<file path="src/rtl/mic1_run_ctrl.sv">
// mic1_run_ctrl -- run/stop/step controller for the MIC-1 core on the FPGA board.
//
// Debounces the four board buttons, turns each accepted press into a single
// one-cycle pulse, and runs a four-state FSM (IDLE, RUN, STEP, HALT) that gates
// the core clock enable. A step press issues a burst of STEP_N enabled cycles.
// A synchronised halt level from the core parks the controller in HALT until
// clear is pressed.
//
// Ports:
//   clk       system clock, all logic on the rising edge
//   resetn    asynchronous reset, active HIGH despite the name
//   btn_run   raw run button (Up)
//   btn_step  raw step button (Right)
//   btn_stop  raw stop button (Down)
//   btn_clr   raw clear button (Center)
//   halt_in   level from the core, 1 = core executed halt
//   run_en    core clock enable, high in RUN or STEP
//   led_run   1 in RUN or STEP
//   led_idle  1 in IDLE
//   led_halt  1 in HALT
//   cnt       number of enabled cycles issued, wraps modulo 2^CNT_W
module mic1_run_ctrl #(
   parameter int DB_CYCLES = 1000000,
   parameter int STEP_N    = 1,
   parameter int CNT_W     = 4
) (
   input  logic             clk,
   input  logic             resetn,
   input  logic             btn_run,
   input  logic             btn_step,
   input  logic             btn_stop,
   input  logic             btn_clr,
   input  logic             halt_in,
   output logic             run_en,
   output logic             led_run,
   output logic             led_idle,
   output logic             led_halt,
   output logic [CNT_W-1:0] cnt
);

   localparam int DB_W = (DB_CYCLES > 1) ? $clog2(DB_CYCLES) : 1;
   localparam int SL_W = $clog2(STEP_N + 1);
   localparam logic [DB_W-1:0] DB_LAST = DB_W'(DB_CYCLES - 1);

   localparam logic [1:0] S_IDLE = 2'd0;
   localparam logic [1:0] S_RUN  = 2'd1;
   localparam logic [1:0] S_STEP = 2'd2;
   localparam logic [1:0] S_HALT = 2'd3;

   // Bit positions of the buttons inside the packed front-end vectors.
   localparam int B_RUN  = 0;
   localparam int B_STEP = 1;
   localparam int B_STOP = 2;
   localparam int B_CLR  = 3;

   logic [3:0]      btn_raw;
   logic [3:0]      sync1, sync2;
   logic [3:0]      db, db_d;
   logic [DB_W-1:0] db_cnt [4];
   logic [3:0]      press;
   logic            halt_m, halt_s;

   logic [1:0]      state;
   logic [SL_W-1:0] step_left;

   assign btn_raw = {btn_clr, btn_stop, btn_step, btn_run};

   // Button front end. db_cnt counts consecutive cycles in which the
   // synchronised level disagrees with the accepted level; agreement (a bounce
   // back) clears it, so only a level held for DB_CYCLES samples is accepted.
   // NOTE: sequential state uses non-blocking (<=) so every register samples
   // the pre-edge values, independent of statement order.
   always_ff @(posedge clk or posedge resetn) begin
      if (resetn) begin
         sync1  <= '0;
         sync2  <= '0;
         db     <= '0;
         db_d   <= '0;
         halt_m <= 1'b0;
         halt_s <= 1'b0;
         // NOTE: the counter array is plain flops, not RAM, so it is reset
         // element by element like any other register.
         for (int i = 0; i < 4; i++) begin
            db_cnt[i] <= '0;
         end
      end else begin
         sync1  <= btn_raw;
         sync2  <= sync1;
         db_d   <= db;
         halt_m <= halt_in;
         halt_s <= halt_m;
         for (int i = 0; i < 4; i++) begin
            if (sync2[i] == db[i]) begin
               db_cnt[i] <= '0;
            end else if (db_cnt[i] == DB_LAST) begin
               db[i]     <= sync2[i];
               db_cnt[i] <= '0;
            end else begin
               db_cnt[i] <= db_cnt[i] + 1'b1;
            end
         end
      end
   end

   // One pulse per accepted rising level; a held button or a release gives none.
   assign press = db & ~db_d;

   // Enable and LEDs decode straight from the state register, so they are
   // free of combinational glitches.
   assign run_en   = (state == S_RUN) || (state == S_STEP);
   assign led_run  = run_en;
   assign led_idle = (state == S_IDLE);
   assign led_halt = (state == S_HALT);

   always_ff @(posedge clk or posedge resetn) begin
      if (resetn) begin
         state     <= S_IDLE;
         step_left <= '0;
         cnt       <= '0;
      end else begin
         if (run_en) begin
            cnt <= cnt + 1'b1;
         end
         case (state)
            S_IDLE: begin
               if (press[B_CLR]) begin
                  cnt <= '0;
               end else if (press[B_RUN]) begin
                  state <= S_RUN;
               end else if (press[B_STEP]) begin
                  state     <= S_STEP;
                  step_left <= SL_W'(STEP_N);
               end
            end
            S_RUN: begin
               if (halt_s) begin
                  state <= S_HALT;
               end else if (press[B_STOP]) begin
                  state <= S_IDLE;
               end
            end
            S_STEP: begin
               if (halt_s) begin
                  state     <= S_HALT;
                  step_left <= '0;
               end else if (press[B_STOP]) begin
                  state     <= S_IDLE;
                  step_left <= '0;
               end else if (step_left <= SL_W'(1)) begin
                  // Last cycle of the burst (the <= also recovers from a zero count).
                  state     <= S_IDLE;
                  step_left <= '0;
               end else begin
                  step_left <= step_left - SL_W'(1);
               end
            end
            S_HALT: begin
               if (press[B_CLR]) begin
                  state <= S_IDLE;
                  cnt   <= '0;
               end
            end
            default: begin
               state     <= S_IDLE;
               step_left <= '0;
            end
         endcase
      end
   end

endmodule

</file>
<file path="config.mk">
export PLATFORM = ihp-sg13g2
export DESIGN_NAME = mic1_run_ctrl
export DESIGN_NICKNAME = d
export VERILOG_FILES = /design/src/rtl/mic1_run_ctrl.sv
export SDC_FILE = /design/constraint.sdc
export NUM_CORES = 1
export LEC_CHECK = 0
export ABC_AREA = 1
export BUFFER_PORTS_ARGS = -buffer_cell sg13g2_buf_2
export CORE_AREA = 30 30 153 156
export DETAILED_ROUTE_END_ITERATION = 6
export DIE_AREA = 0 0 183 186
export GPL_TIMING_DRIVEN = 0
export HOLD_SLACK_MARGIN = 0.15
export PLACE_DENSITY = 0.85
export SETUP_SLACK_MARGIN = 0.5
export SYNTH_ARGS = -nofsm -noshare
export SYNTH_HDL_FRONTEND = slang
export SYNTH_SLANG_ARGS = --single-unit
export TNS_END_PERCENT = 50
</file>
<file path="constraint.sdc">
create_clock -name clk -period 3.17 [get_ports clk]
set_clock_uncertainty 0.05 [all_clocks]
set_input_delay 0.634 -clock clk [delete_from_list [all_inputs] [get_ports clk]]
set_output_delay 0.634 -clock clk [all_outputs]
set_load 0.05 [all_outputs]
</file>
Yosys cells after proc, flatten, opt, wreduce, memory -nomap -nowiden --
Index checks and enable logic that the tools add are counted.
Operators by class: equal/unequal tests 15, add/sub/neg operators 5, mux-type cells 19, reductions and logical operators 8, bitwise operators 6
Operators with widths (count):
- $mux W20 | 8
- $add A20 B1 Y20 const B | 4
- $eq A20 B20 Y1 const B | 4
- $mux W2 | 7
- $mux W4 | 3
- $pmux W2 S4 | 1
- $reduce_and A2 Y1 | 4
- $add A4 B1 Y4 const B | 1
- $and A4 B4 Y4 | 1
- $eq A1 B1 Y1 | 4
- $eq A2 B2 Y1 const B | 2
- $not A1 Y1 | 4
- $not A4 Y4 | 1
- $reduce_and A4 Y1 | 1
- $ne A3 B1 Y1 const B | 1
- $ne A3 B3 Y1 const B | 1
- $eq A2 B1 Y1 const B | 1
- $logic_not A2 Y1 | 1
- $ne A2 B1 Y1 const B | 1
- $ne A2 B2 Y1 const B | 1
- $reduce_or A2 Y1 | 1
- $logic_or A1 B1 Y1 | 1
Word-level totals: input port bits 7, flip-flop bits (word level) 104, output and inout port bits 8, word-level logic and storage cells 68

Depth between registers and ports, before layout --
Gate-level depths: netlist of run 1.
word-level depth 6, gate-level depth with buffers 15, gate-level depth less buffers 15

Worst setup path after synthesis of run 1 --
No wires, ideal clock.
path type reg2reg, from reg db_cnt[0] (netlist bit), to reg db_cnt[19] (netlist bit), arrival 1.415 ns, cell stages (with the launch flop) 11, data required time 2.992 ns, setup slack 1.577 ns, cells stage by stage dfrbpq_1 -> nand2_2 -> nor3_2 -> nand4_1 -> nor3_2 -> nand3_1 -> nor3_2 -> nand3_1 -> nor3_2 -> nand3_1 -> a21oi_1
Between the ends: word-level cells in the longest chain between the ends 3
RTL lines:
- start, declared | line 59 | logic [DB_W-1:0] db_cnt [4];
- start signal, assigned by index | line 99 | db_cnt[i] <= db_cnt[i] + 1'b1;
- $add A20 B1 Y20 / $eq A20 B20 Y1 (equally long branches) | line 99, 95
- $mux W20 * | line 95 | end else if (db_cnt[i] == DB_LAST) begin
- $mux W20 * | line 93 | if (sync2[i] == db[i]) begin
Every way passes the cells marked *; elsewhere a longest branch is shown, timed or not. A chain may end at the register's enable or synchronous reset.

Final worst setup path of run 1 --
from reg db_cnt[0] (netlist bit), to reg db_cnt[18] (netlist bit)
The elaborated chain is that of the path after synthesis.

==> impl_metrics.yaml, run 1 <==
synthesis:
  ys_seq_elements: 104
  netlist_instances: 492
  synth_warnings: 1
  synth.yosys.seq_area_share_pct: 61.26
  synth_area_um2: 8317
  avgSynthCellArea_um2: 16.90
  synth_nets: 499
  synthDistinctLibCells: 24
setup_path:
  critPathCaptureType: "flip-flop"
  crit_family: "simple AND/OR/NAND/NOR gates"
  reg2reg_slack_ns: 1.21
  crit_arrival_ns: 2.11
  cp.depth: 10
  startpoint_type: "flip-flop"
  cpMaxStageDelayCell: "nand4_1"
  crit_top_cell: "nor3_2"
  crit_required_ns: 3.32
  r2r_start: "db_cnt[0]"
  path_class: "reg2reg"
  crit_path_start: "db_cnt[0]"
  worst-path-buf-inv: 0
  worstPathMaxFanout: 6
  cp_slowest_stage_delay_ns: 0.22
  critPathCapture: "db_cnt[18]"
  reg2reg_to: "db_cnt[18]"
  r2r_cells: 10
  cp_cell_sequence: "nand2_2 > nor3_2 > nand4_1 > nor3_2 > nand3_1 > nor3_2 > nand3_1 > nor3_2 > a21oi_1 > nor3_1"
timing:
  drv_fanout: 1
  setup_viol: 0
  min_period_ns: 1.956
  slew_headroom_pct: 90.11
  fmax_mhz: 511.3
  final.period_utilization_pct: 61.70
  fin_tns_setup_ns: 0
  rsz0062_at_grt: "no"
  maxSlewViolCount: 0
  hold_viol: 0
  worst_pin_slew_ns: 0.2481
drt:
  vias: 3385
  antenna_left: 0
  wire_per_inst_um: 21.06
  dr.first_iter.drc_count: 106
  first_pass_iters: 4
  drc_errors: 0
  wirelength_um: 11690
  viasPerCell: 6.099
power:
  total_leakage_power_nw: 434.1
  ir_drop_v: 0.003002
  p_per_area_nw_per_um2: 279.0
floorplan:
  initial_utilization_pct: 54.47
  core_area_um2: 15270
  rows: 33
  nWellTaps: 0
  dieWidth_um: 183
  die_area_um2: 34040
  boundaryPins: 15
  die_height_um: 186
cts:
  clockBufferDepth: 2
  clk_pin_slew_worst_paths_ns: 0.04
  post-cts-setup-buffers: 0
  clock-sinks: 104
  cts_tree: "done"
  cts_buffers: 17
  clock-root-buffer: "buf_4"
  ctsHoldBuffers: 1
  worstSkewPairLatency_ns: 0.34
  htreeDepth: 4
  cts.repair.resized: 0
cells_and_area:
  diodes: 0
  area_growth_pct: 8.988
  drive_above_1_share_pct: 9.730
  post-route-cell-area_um2: 9065
  nNetsFinal: 556
placement:
  hpwl_um: 8781
  gp_congestion: 0.4681
  placed_area_um2: 8613
  io_buffers: 14
global_routing:
  grt.overflow.total: 0
  grt_pass1_vias: 3348
  antenna_found_initial: 0
  grtUsageTotal_pct: 4.826
  grt_pass1_wl_um: 19480
  grt_max_degree: 17
flow_run:
  drv_cap: 0
status:
  outcome: "finished with violations"
  violations: "fanout limit"
min_path:
  hp-class: "reg2reg"
-- cell type report --
cell class                 count  area, µm²
buffer                         5      36.29
clock buffer                  17      391.9
clock inverter                 8      43.55
fill                         763       6203
inverter                      75      410.1
multi-input combinational    308       2778
sequential                   104       5095
timing repair buffer          38      310.3
-- registers in the layout, summed over array words and instances (netlist names) --
| register | flops |
|---|---|
| halt_s | 1 |
| halt_m | 1 |
| db_cnt | 80 |
| cnt | 4 |
| db | 4 |
| db_d | 4 |
| sync1 | 4 |
| state | 2 |
| sync2 | 4 |
-- routing by layer --
metal / global-route usage [%] / vias up / routed length, µm
Metal1: - / 1791 / -
Metal5: 0 / - / 0
Metal2: 13.75 / 1532 / 7150
Metal3: 6.460 / 62 / 4312
Metal4: 0 / 0 / 224
-- kinds of logic after synthesis --
group                     Yosys count  share of synthesized area (%)
buffers and inverters              80                          5.345
DFF                               104                          61.26
AOI/OAI and AO/OA                  20                          2.203
and+or+nand+nor                   277                          29.10
xor gates and xnor gates            7                          1.222
muxes                               4                         0.8726
-- stage by stage --
stage               hold WS [ns]  worst slack (ns)  utilization (%)  total power, W  std cells
floorplan                 0.1336             1.368                -        0.001839        492
global placement          0.1378            0.9845            55.32        0.001851        506
detailed placement        0.1394             1.294            56.41        0.001857        529
CTS                       0.1502             1.236            59.37        0.002544        555
global route              0.1550             1.034            59.37        0.002589        555
finish                    0.1504             1.214            59.37        0.002529        555
-- layout by cell type, fill, tap and decap left out, types with 11 or more instances in the layout --
| master | n |
|---|---|
| dfrbpq_1 | 104 |
| nor2_1 | 94 |
| inv_1 | 82 |
| nor3_1 | 70 |
| nand2_1 | 44 |
| buf_1 | 28 |
| buf_8 | 16 |
| nand3_1 | 14 |
| buf_2 | 14 |
| a21oi_1 | 11 |
| nor3_2 | 11 |
-- synth_stat cells --
master / number / share of area, %
dfrbpq_1: 104 / 61
nor2_1: 94 / 8.2
nor4_2: 1 / 0.26
nor2b_2: 6 / 0.92
nand3_1: 14 / 1.5
xor2_1: 4 / 0.70
a21oi_1: 11 / 1.2
nand4_1: 9 / 1.2
nor3_1: 70 / 7.6
mux2_1: 4 / 0.87
and3_1: 1 / 0.15
nand3b_1: 2 / 0.31
nor2b_1: 7 / 0.76
xnor2_1: 3 / 0.52
buf_1: 5 / 0.44
nor3_2: 11 / 2.2
nand2_2: 4 / 0.52
inv_1: 75 / 4.9
o21ai_1: 8 / 0.87
nand2_1: 44 / 3.8
and2_1: 5 / 0.55
a22oi_1: 1 / 0.13
nand2b_1: 4 / 0.44
nor4_1: 5 / 0.65
-- worst min-delay path by stage --
stage | startpoint | end | slack [ns] | cells after the start
after global routing | halt_m | halt_s | 0.16 | 0
final | sync1[0] | sync2[0] | 0.15 | 0
after CTS | sync1[0] | sync2[0] | 0.15 | 0
after floorplan | halt_m | halt_s | 0.13 | 0
after global placement | sync1[0] | sync2[0] | 0.14 | 0
after detailed placement | sync1[0] | sync2[0] | 0.14 | 0
-- worst register-to-register path, delay by kind of cell (launching register included) --
family	cells	stage delay, ns
flops	1	0.21
simple gates	9	1.44
compound gates	1	0.11
-- report_power, final --
part           internal, W  switching (W)
Clock             0.000388       0.000302
Combinational    0.0000132      0.0000344
Sequential         0.00178     0.00000615
Total              0.00219       0.000342
No activity file was read; power rests on OpenSTA's default activity.
==> run 2: changes to the inputs <==
--- a/config.mk
+++ b/config.mk
@@ -7,9 +7,9 @@
 export LEC_CHECK = 0
 export ABC_AREA = 1
 export BUFFER_PORTS_ARGS = -buffer_cell sg13g2_buf_2
-export CORE_AREA = 30 30 153 156
+export CORE_AREA = 30 30 156 159
 export DETAILED_ROUTE_END_ITERATION = 6
-export DIE_AREA = 0 0 183 186
+export DIE_AREA = 0 0 186 189
 export GPL_TIMING_DRIVEN = 0
 export HOLD_SLACK_MARGIN = 0.15
 export PLACE_DENSITY = 0.85
==> constraint.sdc (replaced) <==
create_clock -name clk -period 1.7 [get_ports clk]
set_clock_uncertainty 0.05 [all_clocks]
set_input_delay 0.34 -clock clk [delete_from_list [all_inputs] [get_ports clk]]
set_output_delay 0.34 -clock clk [all_outputs]
set_load 0.05 [all_outputs]
==> run 2 against run 1 <==
Against the previous run: the run ends with fanout limit, setup timing unresolved; clock power grew 94%; wire length increased by 52%; via count rose by 29%; core utilization rose by 12 points; sequential share of layout area shrank 12 points; first-iteration DRC count is 110% higher; maximum frequency is 0.15% higher; setup slack lost 1.5 ns; non-clock buffer count is 174 higher; sequential power grew 87%; critical path type unchanged; critical endpoint is now db_cnt[42]; highest routed layer unchanged.
==> impl_metrics.yaml, run 2 (same netlist as run 1, synthesis figures left out) <==
status:
  outcome: "finished with violations"
  violations: "fanout limit, setup timing"
timing:
  fmax_mhz: 512.0
  drv_fanout: 1
  maxSlewViolCount: 0
  final.period_utilization_pct: 114.9
  fin_tns_setup_ns: -1.899
  min_period_ns: 1.953
  hold_viol: 0
  finalHoldWorstSlack_ns: 0.1499
  slew_headroom_pct: 89.26
  worst_pin_slew_ns: 0.2694
  rsz0062_at_grt: "yes"
  setup_slack_ns: -0.2530
  setup_viol: 19
setup_path:
  crit_required_ns: 1.83
  crit_path_start: "db_cnt[42]"
  startpoint_type: "flip-flop"
  r2r_start: "db_cnt[42]"
  path_class: "reg2reg"
  critPathCaptureType: "flip-flop"
  crit_arrival_ns: 2.09
  worstPathMaxFanout: 2
cells_and_area:
  final_core_util_pct: 71.17
  layout_commonest_cell: "buf_1"
  layout_common_cells: "buf_1, dfrbpq_1, nor2_1"
  diodes: 0
  largest_reg_flops: 80
  area_growth_pct: 38.31
  nNetsFinal: 730
  drive_above_1_share_pct: 31.69
  regMostFlops: "db_cnt"
drt:
  vias: 4374
  drc_errors: 0
  wirelength_um: 17770
  wire_per_inst_um: 24.38
  antenna_left: 0
  first_pass_iters: 5
  viasPerCell: 6.000
  dr.first_iter.drc_count: 220
cts:
  cts_buffers: 17
  clockBufferDepth: 2
  worstSkewPairLatency_ns: 0.34
  clock-root-buffer: "buf_4"
  clock-sinks: 104
  clk_pin_slew_worst_paths_ns: 0.04
  cts_tree: "done"
  htreeDepth: 4
floorplan:
  initial_utilization_pct: 51.46
  die_height_um: 189
  die_area_um2: 35150
  core_area_um2: 16160
  rows: 34
  nWellTaps: 0
  boundaryPins: 15
  dieWidth_um: 186
power:
  p_per_area_nw_per_um2: 418.6
  total_leakage_power_nw: 391.9
  ir_drop_v: 0.006714
global_routing:
  antenna_found_initial: 0
  grt_pass1_vias: 4098
  grtUsageTotal_pct: 5.981
  grt_pass1_wl_um: 24890
  grt_max_degree: 17
  grt.overflow.total: 0
placement:
  hpwl_um: 8762
  gp_congestion: 0.4730
  io_buffers: 14
flow_run:
  drv_cap: 0
min_path:
  hp-class: "reg2reg"
  hold_start: "sync1[1]"
==> run 2: changes by cell type in the layout (fill, tap and decap cells not counted), sizes merged <==
cell / previous run / this run
buf: 59 / 226
dlygate4sd3: 1 / 8
==> run 2: area by class of cell <==
type / instances / area, µm²
flip-flops and latches: 104 / 5115
fillers: 631 / 4659
multi-input cells: 308 / 3277
repair buffers: 212 / 2132
inverters: 75 / 491.7
clock buffers: 17 / 391.9
plain buffers: 5 / 52.62
clock inverters: 8 / 43.55
==> run 2: critical path, stage by stage (launching register included) <==
cell	delay (ns)
dfrbpq_2	0.19
nand3_1	0.05
buf_1	0.07
buf_1	0.07
buf_1	0.07
buf_1	0.07
buf_1	0.06
buf_1	0.06
buf_1	0.06
buf_1	0.07
buf_1	0.07
buf_1	0.07
buf_1	0.06
buf_1	0.06
buf_1	0.06
buf_1	0.06
buf_1	0.06
buf_1	0.06
buf_1	0.06
buf_1	0.06
buf_1	0.07
inv_2	0.03
buf_1	0.08
nor3_2	0.16
==> run 2: path summary, 6_finish.rpt <==
check                              to  slack, ns  cells after the start
max                        db_cnt[42]      -0.25                     23
min                          sync2[1]       0.15                      0
max reg2reg                db_cnt[42]      -0.25                     23
min reg2reg                  sync2[1]       0.15                      0
max in group asynchronous  db_cnt[40]       0.73                      5
min in group asynchronous  db_cnt[57]       0.45                      4
==> run 2: repair_timing <==
item,in CTS,in global routing
gates resized for setup,125,89
hold endpoints to repair,8,0
pin swaps,69,76
setup buffers,126,40
hold buffers,8,0
endpoints found under the setup margin,52,76
gates cloned,0,0
==> run 2: layer usage <==
layer / part of all wire, % / global-route usage [%] / vias to the layer above / wire length [µm]
Metal1: - / - / 2138 / -
Metal2: 59 / 17.03 / 2028 / 10530
Metal3: 33 / 7.569 / 208 / 5850
Metal4: 7.8 / 0.2854 / 0 / 1391
Metal5: 0 / 0 / - / 0
==> run 2: power by group <==
| group | switching [W] | total [W] | internal [W] |
|---|---|---|---|
| clock network | 0.000616 | 0.00134 | 0.000725 |
| logic | 0.0000871 | 0.000132 | 0.0000449 |
| registers | 0.00000998 | 0.00334 | 0.00333 |
| total | 0.000714 | 0.00482 | 0.00410 |
==> run 2: stage by stage <==
stage / instance area [µm²] / setup WS [ns] / cells / total power, W
final: 11500 / -0.2530 / 729 / 0.004815
after global routing: 11500 / -0.3514 / 729 / 0.004921
after CTS: 10650 / 0.0001286 / 689 / 0.004778
after detailed placement: 8624 / -0.1659 / 530 / 0.003464
after global placement: 8450 / -0.09026 / 506 / 0.003447
after floorplan: 8323 / 0.1067 / 492 / 0.003426
==> run 3: changes to the inputs <==
--- a/config.mk
+++ b/config.mk
@@ -13,6 +13,7 @@
 export GPL_TIMING_DRIVEN = 0
 export HOLD_SLACK_MARGIN = 0.15
 export PLACE_DENSITY = 0.85
+export RECOVER_POWER = 100
 export SETUP_SLACK_MARGIN = 0.5
 export SYNTH_ARGS = -nofsm -noshare
 export SYNTH_HDL_FRONTEND = slang
==> run 3 against run 2 <==
Against the previous run: the run still ends with fanout limit, setup timing unresolved; power barely moved; clock power about the same; maximum frequency down 0.12%; via count rose by 0.34%; core utilization down 0.13 points; largest power group unchanged.
==> impl_metrics.yaml, run 3 (same netlist as run 1, synthesis figures left out) <==
min_path:
  hold_start: "sync1[1]"
  hp-class: "reg2reg"
cells_and_area:
  drive_above_1_share_pct: 30.73
  regMostFlops: "db_cnt"
  diodes: 0
  layout_common_cells: "buf_1, dfrbpq_1, inv_1"
  stdcell_count: 729
  largest_reg_flops: 80
  nNetsFinal: 730
  layout_commonest_cell: "buf_1"
  area_growth_pct: 38.05
floorplan:
  die_area_um2: 35150
  initial_utilization_pct: 51.46
  dieWidth_um: 186
  rows: 34
  boundaryPins: 15
  nWellTaps: 0
  die_height_um: 189
  core_area_um2: 16160
placement:
  dpl.cell_count: 530
  gp_congestion: 0.4730
  hpwl_um: 8762
  io_buffers: 14
timing:
  maxSlewViolCount: 0
  slew_headroom_pct: 89.26
  min_period_ns: 1.955
  setup_slack_ns: -0.2553
  hold_viol: 0
  rsz0062_at_grt: "yes"
  fmax_mhz: 511.4
  final.period_utilization_pct: 115.0
  worst_pin_slew_ns: 0.2692
  setup_viol: 20
  finalHoldWorstSlack_ns: 0.1498
  drv_fanout: 1
status:
  violations: "fanout limit, setup timing"
  outcome: "finished with violations"
drt:
  metal4_wirelength_um: 1349
  top_layer_used: "Metal4"
  wl_metal2_um: 10550
  antenna_left: 0
  dr.first_iter.drc_count: 221
  drc_errors: 0
  wire_per_inst_um: 24.37
  vias: 4389
  wirelength_um: 17770
  first_pass_iters: 4
  viasPerCell: 6.021
  route.metal3.wl_um: 5868
setup_path:
  startpoint_type: "flip-flop"
  critPathCaptureType: "flip-flop"
  path_class: "reg2reg"
  r2r_start: "db_cnt[42]"
  crit_required_ns: 1.83
  crit_arrival_ns: 2.09
  worstPathMaxFanout: 2
  crit_path_start: "db_cnt[42]"
power:
  total_leakage_power_nw: 392.0
  p_per_area_nw_per_um2: 419.4
  ir_drop_v: 0.006713
cts:
  clockBufferDepth: 2
  htreeDepth: 4
  cts_buffers: 17
  cts_tree: "done"
  clock-root-buffer: "buf_4"
  clk_pin_slew_worst_paths_ns: 0.04
  worstSkewPairLatency_ns: 0.34
  clock-sinks: 104
global_routing:
  grt_max_degree: 17
  antenna_found_initial: 0
  grtUsageTotal_pct: 5.981
  grt.overflow.total: 0
  grt_pass1_wl_um: 24890
  grt_pass1_vias: 4098
flow_run:
  drv_cap: 0
==> run 3: cell types whose count changed in the layout (fill, tap and decap cells not counted) <==
| cell | previous run | this run |
|---|---|---|
| inv_1 | 59 | 61 |
| nor3_2 | 52 | 51 |
| inv_4 | 5 | 4 |
| nor3_1 | 29 | 30 |
| inv_2 | 17 | 16 |
| buf_1 | 149 | 151 |
| and2_1 | 3 | 4 |
| dfrbpq_1 | 93 | 94 |
| dfrbpq_2 | 11 | 10 |
| buf_2 | 35 | 33 |
| and2_2 | 2 | 1 |
==> run 3: path summary, 6_finish.rpt <==
path | end | slack [ns] | cells after the start
max | db_cnt[42] | -0.26 | 23
min | sync2[1] | 0.15 | 0
max reg2reg | db_cnt[42] | -0.26 | 23
min reg2reg | sync2[1] | 0.15 | 0
max in group asynchronous | db_cnt[40] | 0.68 | 5
min in group asynchronous | db_cnt[57] | 0.50 | 4
==> run 3: where the power goes <==
group / total [W] / internal [W] / switching, W
logic: 0.000132 / 0.0000446 / 0.0000868
clock network: 0.00134 / 0.000725 / 0.000617
registers: 0.00334 / 0.00333 / 0.00000998
==> run 3: per-stage QoR <==
step	instance area, µm²	setup slack [ns]	util [%]	setup TNS [ns]	total power (W)
after floorplan	8323	0.1067	-	0	0.003426
after global placement	8450	-0.09026	52.28	-0.4097	0.003447
after detailed placement	8624	-0.1659	53.36	-1.604	0.003464
after CTS	10650	0.0001286	65.87	0	0.004778
after global routing	11480	-0.3514	71.04	-6.611	0.004920
final	11480	-0.2553	71.04	-2.394	0.004815
==> run 3: what timing repair did <==
action / 4_1_cts / 5_1_grt
gates resized for setup: 125 / 89
gates cloned: 0 / 0
hold buffers: 8 / 0
hold endpoints to repair: 8 / 0
setup buffers: 126 / 40
pin swaps: 69 / 76
setup endpoints to repair: 52 / 76
==> run 3: final cells by class <==
type / count / area (µm²)
Buffer: 5 / 52.62
Clock buffer: 17 / 391.9
Clock inverter: 8 / 43.55
Sequential cell: 104 / 5113
Fill cell: 637 / 4681
Multi-Input combinational cell: 308 / 3268
Inverter: 75 / 484.4
Timing Repair Buffer: 212 / 2128
==> run 3: per-layer routing <==
layer / global-route usage, % / vias up
Metal5: 0 / -
Metal3: 7.569 / 210
Metal4: 0.2854 / 0
Metal1: - / 2138
Metal2: 17.03 / 2041
==> run 3: worst max-delay path, stage by stage (launching register included) <==
cell      delay (ns)
dfrbpq_2        0.19
nand3_1         0.05
buf_1           0.07
buf_1           0.07
buf_1           0.07
buf_1           0.07
buf_1           0.06
buf_1           0.06
buf_1           0.06
buf_1           0.07
buf_1           0.07
buf_1           0.07
buf_1           0.06
buf_1           0.06
buf_1           0.06
buf_1           0.06
buf_1           0.06
buf_1           0.06
buf_1           0.06
buf_1           0.06
buf_1           0.07
inv_2           0.03
buf_1           0.08
nor3_2          0.17
